$ cat src/rtl/mult_pkg.sv
// Shared types and helpers for the sequential shift-add multiplier.
// Used by mult_datapath and seq_mult_n.
package mult_pkg;

  localparam int MAX_W = 16;

  typedef enum logic [1:0] {
    IDLE = 2'b00,
    RUN  = 2'b01,
    FIN  = 2'b10
  } state_t;

  function automatic logic [MAX_W-1:0] abs_w(
    input logic [MAX_W-1:0] x,
    input logic             neg
  );
    return neg ? (~x + 1'b1) : x;
  endfunction

endpackage

$ cat src/rtl/mult_datapath.sv
// Shift-add datapath: operand magnitudes, accumulator, final sign fix-up.
// MULT_EARLY_TERM_EN lets RUN end once no multiplier bits remain.
module mult_datapath
  import mult_pkg::*;
#(
  parameter int WIDTH = 4
) (
  input  logic               clk,
  input  logic               rst_n,
  input  logic               load,
  input  logic               step,
  input  logic               finish,
  input  logic               signed_mode,
  input  logic [WIDTH-1:0]   a,
  input  logic [WIDTH-1:0]   b,
  output logic               run_last,
  output logic [2*WIDTH-1:0] product
);

  localparam int CNT_W = $clog2(WIDTH) + 1;
  localparam int PW    = 2 * WIDTH;

  logic             neg_a;
  logic             neg_b;
  logic [WIDTH-1:0] mag_a;
  logic [WIDTH-1:0] mag_b;

  logic [PW-1:0]    mcand;
  logic [WIDTH-1:0] mplier;
  logic [PW-1:0]    acc;
  logic [CNT_W-1:0] cnt;
  logic             sign_r;

  assign neg_a = signed_mode & a[WIDTH-1];
  assign neg_b = signed_mode & b[WIDTH-1];
  assign mag_a = WIDTH'(abs_w(MAX_W'(a), neg_a));
  assign mag_b = WIDTH'(abs_w(MAX_W'(b), neg_b));

`ifdef MULT_EARLY_TERM_EN
  assign run_last = (cnt == CNT_W'(WIDTH-1)) ||
                    (mplier[WIDTH-1:1] == '0);
`else
  assign run_last = (cnt == CNT_W'(WIDTH-1));
`endif

  always_ff @(posedge clk) begin
    if (!rst_n) begin
      mcand   <= '0;
      mplier  <= '0;
      acc     <= '0;
      cnt     <= '0;
      sign_r  <= 1'b0;
      product <= '0;
    end else if (load) begin
      mcand  <= PW'(mag_a);
      mplier <= mag_b;
      acc    <= '0;
      cnt    <= '0;
      sign_r <= neg_a ^ neg_b;
    end else if (step) begin
      if (mplier[0]) acc <= acc + mcand;
      mcand  <= mcand << 1;
      mplier <= mplier >> 1;
      cnt    <= cnt + 1'b1;
    end else if (finish) begin
      // acc already holds the last partial sum here
      product <= sign_r ? -acc : acc;
    end
  end

endmodule

$ cat src/rtl/seq_mult_n.sv
// Sequential WIDTH x WIDTH multiplier with start/busy/done handshake.
// Define MULT_EARLY_TERM_EN to shorten RUN for small multipliers.
module seq_mult_n
  import mult_pkg::*;
#(
  parameter int WIDTH = 4
) (
  input  logic               clk,
  input  logic               rst_n,
  input  logic               start,
  input  logic               signed_mode,
  input  logic [WIDTH-1:0]   a,
  input  logic [WIDTH-1:0]   b,
  output logic               busy,
  output logic               done,
  output logic [2*WIDTH-1:0] product
);

  state_t state;
  logic   load;
  logic   step;
  logic   finish;
  logic   run_last;

  assign load   = (state == IDLE) & start;
  assign step   = (state == RUN);
  assign finish = (state == FIN);

  mult_datapath #(
    .WIDTH(WIDTH)
  ) u_dp (
    .clk        (clk),
    .rst_n      (rst_n),
    .load       (load),
    .step       (step),
    .finish     (finish),
    .signed_mode(signed_mode),
    .a          (a),
    .b          (b),
    .run_last   (run_last),
    .product    (product)
  );

  always_ff @(posedge clk) begin
    if (!rst_n) begin
      state <= IDLE;
      busy  <= 1'b0;
      done  <= 1'b0;
    end else begin
      done <= 1'b0;
      unique case (state)
        IDLE: begin
          if (start) begin
            state <= RUN;
            busy  <= 1'b1;
          end
        end
        RUN: begin
          if (run_last) begin
            state <= FIN;
            busy  <= 1'b0;
          end
        end
        FIN: begin
          state <= IDLE;
          done  <= 1'b1;
        end
        default: begin
          state <= IDLE;
          busy  <= 1'b0;
        end
      endcase
    end
  end

endmodule

$ cat config.mk
export PLATFORM = ihp-sg13g2
export DESIGN_NAME = seq_mult_n
export DESIGN_NICKNAME = d
export VERILOG_FILES = /design/src/rtl/mult_pkg.sv /design/src/rtl/mult_datapath.sv /design/src/rtl/seq_mult_n.sv
export SDC_FILE = /design/constraint.sdc
export NUM_CORES = 1
export LEC_CHECK = 0
export ABC_CLOCK_PERIOD_IN_PS = 1050
export CAP_MARGIN = 10
export CORE_MARGIN = 22
export CORE_UTILIZATION = 39
export DETAILED_ROUTE_END_ITERATION = 10
export DONT_BUFFER_PORTS = 1
export PLACE_DENSITY = 0.54
export SLEW_MARGIN = 40
export SYNTH_ARGS = -nofsm -noshare
export SYNTH_HDL_FRONTEND = slang
export SYNTH_HIERARCHICAL = 1
export SYNTH_SLANG_ARGS = --single-unit
$ cat constraint.sdc
create_clock -name clk -period 1.05 [get_ports clk]
set_input_delay 0.0525 -clock clk [delete_from_list [all_inputs] [get_ports clk]]
set_output_delay 0.0525 -clock clk [all_outputs]
set_load 0.02 [all_outputs]
==> results.cfg, run 1 <==
[placed_design]
portBuffers = 0
dp_hpwl_mm = 5.05
pre_cts_slack_ps = -108
placed_cell_area_mm2 = 0.00429
routabilityCongestion = 0.474

[timing]
fanout_violations = 0
clock_skew_ps = 6.65
timing_hold_violations_final = 0
rsz0062_at_grt = true
layout_min_cycle_time_ps = 1200
maxSlewHeadroom = 0.927
hold_slack_ps = 10.2
fmax_ghz = 0.834
tns_ps = -871
setup_ws_ps = -149
setup_viol = 9
worst_pin_slew_ps = 182
post-route-period-util = 1.14
drv_slew = 0

[power_and_ir_drop]
ir_worst_vdd_mv = 5.55
pwr_density_cell_mw_per_mm2 = 597
total_power_uw = 2830
leakage_uw = 0.300

[run_status]
status = finished, violations left
failed_checks = setup timing

[synthesis]
syn_area_mm2 = 0.00376
synth_area_leaders = dfrbpq_1, nor2_1, xnor2_1
synth_cells = 245
syn_avg_cell_area_um2 = 15.3
synth_top_area_frac = 0.470
yosysWarnings = 4
yosysSeqAreaShare = 0.470
ys_ff_latch = 36
yosysTopAreaCell = dfrbpq_1
synth_cell_type_count = 31

[setup_path]
criticalPathCategory = reg2reg
cp.arrival_ps = 1320
cp-startpoint = u_dp/mcand[1]
critPathCaptureType = flip-flop
rr_startpoint = u_dp/mcand[1]
crit_fanout = 4
critPathRequiredTime_ps = 1170
start_kind = flip-flop

[floorplanning]
fp-row-count = 25
tap_cells = 0
initial_utilization = 0.406
chipWidth_um = 142
die_h_um = 142
core_area_mm2 = 0.00925
ios = 22
dieArea_mm2 = 0.0202

[clock_network]
cts_buffers = 9
clk_latency_ps = 230
clock_sinks = 36
cts_max_path_buffers = 2
cts_tree = built
root_buffer = buf_4
cts_max_level = 3
clk_pin_slew_ps = 40

[grt]
grt_pass1_wl_mm = 10.6
antenna_found_initial = 0
grt_use_total = 0.0487
grt_overflow = 0
grt_pass1_vias = 1776
grt_max_degree = 9

[layout]
finalInstanceArea_mm2 = 0.00473
n_antenna_cell = 0
drive_gt1_frac = 0.135
final_nets = 355
syn_to_final_growth_pct = 26.0

[route]
drc = 0
vias_per_cell = 5.19
dr_total_vias = 1806
firstDrtPassIters = 4
wl_per_cell_um = 19.3
antenna_left = 0
drt-initial-drc-count = 95
wl_mm = 6.73

[hold_path]
hp-start = rst_n
hold_path_class = in2reg

[run]
maxCapViolCount = 0
Yosys cell counts:
library cell	count
xnor2_1	15
or4_1	1
or2_1	3
a21oi_1	20
buf_2	1
nor3_1	3
xor2_1	10
and3_1	1
a22oi_1	5
buf_8	2
and2_1	5
inv_1	10
o21ai_1	18
or3_1	2
buf_1	6
a21o_1	1
a21oi_2	1
nand2_2	1
mux2_1	4
nand3_1	11
dfrbpq_1	36
nor4_1	1
nor2b_1	3
nor2_2	1
mux2_2	1
nand2b_1	12
nor2b_2	1
nand2_1	25
a221oi_1	2
tiehi	2
nor2_1	41
report_power, final:
group | internal (uW) | total [uW] | switching (uW)
Combinational | 104 | 212 | 108
Clock | 357 | 707 | 349
Sequential | 1890 | 1910 | 17.8
Total | 2350 | 2830 | 475
state kept, by name, summed over array words and instances (netlist names):
name          cells
state             2
u_dp/mcand        8
u_dp/cnt          3
u_dp/product      8
done              1
busy              1
u_dp/sign_r       1
u_dp/mplier       4
u_dp/acc          8
layout by cell type, fill, tap and decap left out, drive strengths merged, types with 8 or more instances in the layout:
cell / count
nand2b: 12
o21ai: 18
xnor2: 15
nand3: 11
inv: 14
xor2: 10
buf: 66
nor2: 42
a21oi: 21
dlygate4sd3: 8
tiehi: 36
nand2: 26
dfrbpq: 36
worst paths after layout:
check	endpoint	cells past startpoint	slack, ps
hold / removal	u_dp/mplier[3]	2	10
setup / recovery	u_dp/acc[6]	8	-150
hold reg to reg	u_dp/mplier[3]	2	300
setup reg to reg	u_dp/acc[6]	8	-150
critical path, stage by stage (launching register included):
cell,delay [ps]
dfrbpq_2,190
a22oi_1,110
o21ai_1,90
a22oi_1,140
buf_1,120
a21oi_2,60
o21ai_1,90
and3_1,140
mux2_1,150
stage by stage:
stage	instances	utilization
CTS	341	0.501
finish	348	0.512
detailed placement	314	0.464
global placement	314	0.464
global route	348	0.512
floorplan	279	-
layer usage:
layer | wire length, um | up-vias | global-route usage
Metal3 | 2910 | 18 | 0.0762
Metal2 | 3770 | 780 | 0.125
Metal1 | - | 1008 | -
Metal4 | 54 | 0 | 0
Metal5 | 0 | - | 0
area by class of cell:
cell class                 instances  area (um2)
clock buffer                      12         152
multi-input combinational        188        1890
sequential                        36        1770
timing repair buffer              62         582
tie                               36         261
fill                             548        4520
clock inverter                     4        21.8
inverter                          10        54.4
logic make-up (layout without fill, tap and decap cells):
group | count (synthesis) | after routing | share of synthesized area
xor+xnor | 25 | 25 | 0.0966
compound gates | 47 | 47 | 0.121
mux | 5 | 5 | 0.0246
flops | 36 | 36 | 0.470
other cells | 2 | 36 | 0.00386
simple gates | 111 | 111 | 0.243
buf+inv | 19 | 88 | 0.0411
repair_timing:
item                       CTS  global route
hold buffers                 7             1
setup buffers                5             7
setup endpoints to repair    8            24
hold endpoints to repair    11             2
resized for setup            6            12
pin swaps                    8            10
Power figures use the tool's default switching activity.
==> inputs of run 2 (changes only) <==
--- a/config.mk
+++ b/config.mk
@@ -9,9 +9,11 @@
 export CAP_MARGIN = 10
 export CORE_MARGIN = 22
 export CORE_UTILIZATION = 39
+export CTS_BUF_LIST = sg13g2_buf_8
 export DETAILED_ROUTE_END_ITERATION = 10
 export DONT_BUFFER_PORTS = 1
 export PLACE_DENSITY = 0.54
+export SKIP_CTS_REPAIR_TIMING = 1
 export SLEW_MARGIN = 40
 export SYNTH_ARGS = -nofsm -noshare
 export SYNTH_HDL_FRONTEND = slang
==> results.cfg, run 2 (synthesis results as in run 1) <==
[clock_network]
clk_latency_ps = 170
clk_pin_slew_ps = 30
cts_buffers = 9
cts_max_level = 3
cts_tree = built
cts_max_path_buffers = 2
clock_sinks = 36
root_buffer = buf_8

[setup_path]
crit_fanout = 4
cp.arrival_ps = 1250
critPathCaptureType = flip-flop
criticalPathCategory = reg2reg
start_kind = flip-flop
critPathRequiredTime_ps = 1110

[layout]
top_regs = u_dp/acc x8, u_dp/mcand x8, u_dp/product x8
most-common-layout-cells = nor2_1, tiehi, buf_1
syn_to_final_growth_pct = 24.3
n_antenna_cell = 0
fill_cells = 555
final_common_cell = nor2_1
final_nets = 342
drive_gt1_frac = 0.131

[timing]
fmax_ghz = 0.835
fanout_violations = 0
layout_min_cycle_time_ps = 1200
timing_hold_violations_final = 0
rsz0062_at_grt = true
tns_ps = -437
post-route-period-util = 1.14
clock_skew_ps = 3.58
setup_ws_ps = -147
hold_slack_ps = 4.11
setup_viol = 6
worst_pin_slew_ps = 163
drv_slew = 0
maxSlewHeadroom = 0.935

[placed_design]
dp_hpwl_mm = 5.05
pre_cts_slack_ps = -108
routabilityCongestion = 0.474
portBuffers = 0

[floorplanning]
fp-row-count = 25
dieArea_mm2 = 0.0202
die_h_um = 142
chipWidth_um = 142
ios = 22
initial_utilization = 0.406
tap_cells = 0
core_area_mm2 = 0.00925

[route]
firstDrtPassIters = 4
drt-initial-drc-count = 73
vias_per_cell = 5.17
wl_per_cell_um = 19.5
dr_total_vias = 1731
wl_mm = 6.53
antenna_left = 0
drc = 0

[grt]
antenna_found_initial = 0
grt_pass1_vias = 1720
grt_overflow = 0
grt_use_total = 0.0467
grt_pass1_wl_mm = 10.2
grt_max_degree = 9

[run]
maxCapViolCount = 0

[run_status]
status = finished, violations left
failed_checks = setup timing

[power_and_ir_drop]
ir_worst_vdd_mv = 7.57
pwr_density_cell_mw_per_mm2 = 678
total_power_uw = 3160
leakage_uw = 0.304

[hold_path]
hold_path_class = in2reg
run 2: area by class of cell:
type | count | area, um2 | share of cell area
Tie cell | 36 | 261 | 0.0560
Sequential cell | 36 | 1780 | 0.381
Timing Repair Buffer | 49 | 443 | 0.0949
Clock inverter | 7 | 38.1 | 0.00816
Inverter | 10 | 54.4 | 0.0117
Multi-Input combinational cell | 188 | 1880 | 0.403
Clock buffer | 9 | 212 | 0.0455
run 2: path summary, 6_finish.rpt:
| check | startpoint | end | slack, ps | cells after the start |
|---|---|---|---|---|
| min | b[3] | u_dp/mplier[3] | 4 | 2 |
| max | u_dp/acc[0] | u_dp/acc[6] | -150 | 8 |
| max reg2reg | u_dp/acc[0] | u_dp/acc[6] | -150 | 8 |
| min reg2reg | u_dp/mplier[3] | u_dp/mplier[3] | 300 | 2 |
run 2: worst max-delay path, stage by stage, from the launching register on:
cell and delay, ps:
dfrbpq_2 190, a22oi_1 110, o21ai_1 90, a22oi_1 160, buf_1 120, nor2_2 30, o21ai_1 90, and3_1 140
mux2_1 150
run 2: power breakdown:
group          internal, uW  switching (uW)  total [uW]
clock                   649             403        1050
sequential             1900            17.8        1920
combinational          90.7             104         195
total                  2640             525        3160
run 2: stage by stage:
stage,cell area (um2),cells,util
finish,4670,335,0.504
CTS,4540,330,0.491
global route,4670,335,0.504
global placement,4290,314,0.464
detailed placement,4290,314,0.464
floorplan,4020,279,-
run 2: layer usage:
metal	wire length (um)	global-route usage	vias to the layer above
Metal2	3630	0.115	733
Metal5	0	0	-
Metal3	2830	0.0763	17
Metal4	59	0	0
Metal1	-	-	981
==> inputs of run 3 (changes only) <==
--- a/config.mk
+++ b/config.mk
@@ -12,7 +12,9 @@
 export CTS_BUF_LIST = sg13g2_buf_8
 export DETAILED_ROUTE_END_ITERATION = 10
 export DONT_BUFFER_PORTS = 1
+export GPL_TIMING_DRIVEN = 0
 export PLACE_DENSITY = 0.54
+export SETUP_SLACK_MARGIN = 0.4
 export SKIP_CTS_REPAIR_TIMING = 1
 export SLEW_MARGIN = 40
 export SYNTH_ARGS = -nofsm -noshare
==> results.cfg, run 3 (synthesis results as in run 1) <==
[floorplanning]
tap_cells = 0
initial_utilization = 0.406
core_area_mm2 = 0.00925
chipWidth_um = 142
ios = 22
die_h_um = 142
dieArea_mm2 = 0.0202
fp-row-count = 25

[grt]
grt_max_degree = 9
grt_use_total = 0.0459
grt_pass1_vias = 1632
grt_overflow = 0
antenna_found_initial = 0
grt_pass1_wl_mm = 10.0

[power_and_ir_drop]
clkPwrFrac = 0.317
pwr_density_cell_mw_per_mm2 = 622
intPower_uw = 2720
pwr-share-seq = 0.591
power_frac_comb = 0.093
p_sw_frac = 0.166
p_switching_uw = 539
leakage_uw = 0.283
ir_worst_vdd_mv = 5.71

[placed_design]
dp_hpwl_mm = 4.78
routabilityCongestion = 0.499
placed_cell_area_mm2 = 0.00422
portBuffers = 0

[run]
maxCapViolCount = 0

[clock_network]
clk_latency_ps = 170
cts_max_level = 3
cts_tree = built
clock_sinks = 36
root_buffer = buf_8
cts_max_path_buffers = 2
clk_pin_slew_ps = 30
cts_buffers = 9

[layout]
final_nets = 357
final_common_cell = buf_1
top_regs = u_dp/acc x8, u_dp/mcand x8, u_dp/product x8
fin_util = 0.566
finalInstanceArea_mm2 = 0.00524
most-common-layout-cells = buf_1, tiehi, nor2_1
syn_to_final_growth_pct = 39.5
drive_gt1_frac = 0.227
n_antenna_cell = 0

[timing]
drv_slew = 0
timing_hold_violations_final = 0
layout_min_cycle_time_ps = 1210
fanout_violations = 0
maxSlewHeadroom = 0.906
clock_skew_ps = 2.15
worst_pin_slew_ps = 235
setup_viol = 14
post-route-period-util = 1.15
rsz0062_at_grt = true
fmax_ghz = 0.828
setup_ws_ps = -157

[run_status]
status = finished, violations left
failed_checks = setup timing

[hold_path]
hp-start = a[3]
hold-path-endpoint = u_dp/mcand[3]
whs_path_depth = 2
hold_path_class = in2reg

[setup_path]
slowest_delay_ps = 240
cpMaxStageDelayCell = or4_1
criticalPathCategory = reg2reg
cp-startpoint = u_dp/mcand[3]
reg2reg_depth = 9
crit_fanout = 6
start_kind = flip-flop
timing.rr.end = u_dp/acc[7]
rr_startpoint = u_dp/mcand[3]
ff2ff_setup_slack_ps = -160
worstPathCellList = buf_8 -> buf_8 -> nor2_1 -> a221oi_1 -> a22oi_1 -> a221oi_1 -> or4_1 -> a21o_1 -> a21oi_2
critPathRequiredTime_ps = 1100
critPathCaptureType = flip-flop
cp.arrival_ps = 1260

[route]
drt-initial-drc-count = 94
dr_total_vias = 1782
wl_mm = 7.03
vias_per_cell = 5.12
firstDrtPassIters = 4
antenna_left = 0
drc = 0
wl_per_cell_um = 20.2
[run 3: cell count changes in the layout (fill, tap and decap cells not counted), sizes merged]
cell	change
buf	+13
dlygate4sd3	+2
inv	-2
[run 3: final cells by class]
type,count,area [um2]
plain buffers,9,240
clock buffers,9,212
clock inverters,5,27.2
fillers,526,4020
inverters,10,56.2
multi-input cells,188,1980
flip-flops and latches,36,1790
tie cells,36,261
repair buffers,55,675
[run 3: critical path, delay by kind of cell, from the launching register on]
kind,cells,cell delay [ps]
buffers and inverters,2,150
AO/OA/AOI/OAI,5,460
flip-flops,1,180
AND/OR/NAND/NOR,2,300
[run 3: routing by layer]
metal | vias to the layer above | GRT usage | routed length, um
Metal4 | 0 | 0 | 44
Metal2 | 769 | 0.117 | 4090
Metal3 | 6 | 0.0719 | 2890
Metal5 | - | 0 | 0
Metal1 | 1007 | - | -
[run 3: power groups by stage]
stage	combinational [uW]	clock (uW)	sequential, uW
after CTS	191	1070	1920
after global placement	181	0	1940
final	302	1030	1920
after detailed placement	190	0	1940
after floorplan	155	0	1930
after global routing	327	1110	1930
[run 3: worst max path at each step]
stage                        endpoint  slack (ps)
after global routing      u_dp/acc[7]        -240
after global placement    u_dp/acc[7]        -200
after detailed placement  u_dp/cnt[1]        -370
after floorplan           u_dp/acc[6]         -80
after CTS                 u_dp/cnt[1]        -390
final                     u_dp/acc[7]        -160
[run 3: stage by stage]
step                      total power (uW)  setup WS [ps]  cells  hold WS (ps)  setup TNS, ps
final                                 3260           -157    348         0.867           -956
after global placement                2120           -201    279           144          -1660
after detailed placement              2130           -374    286           145          -7180
after CTS                             3180           -385    300         -42.4          -7540
after floorplan                       2090          -79.3    279           139           -150
after global routing                  3360           -236    348          2.45          -2140
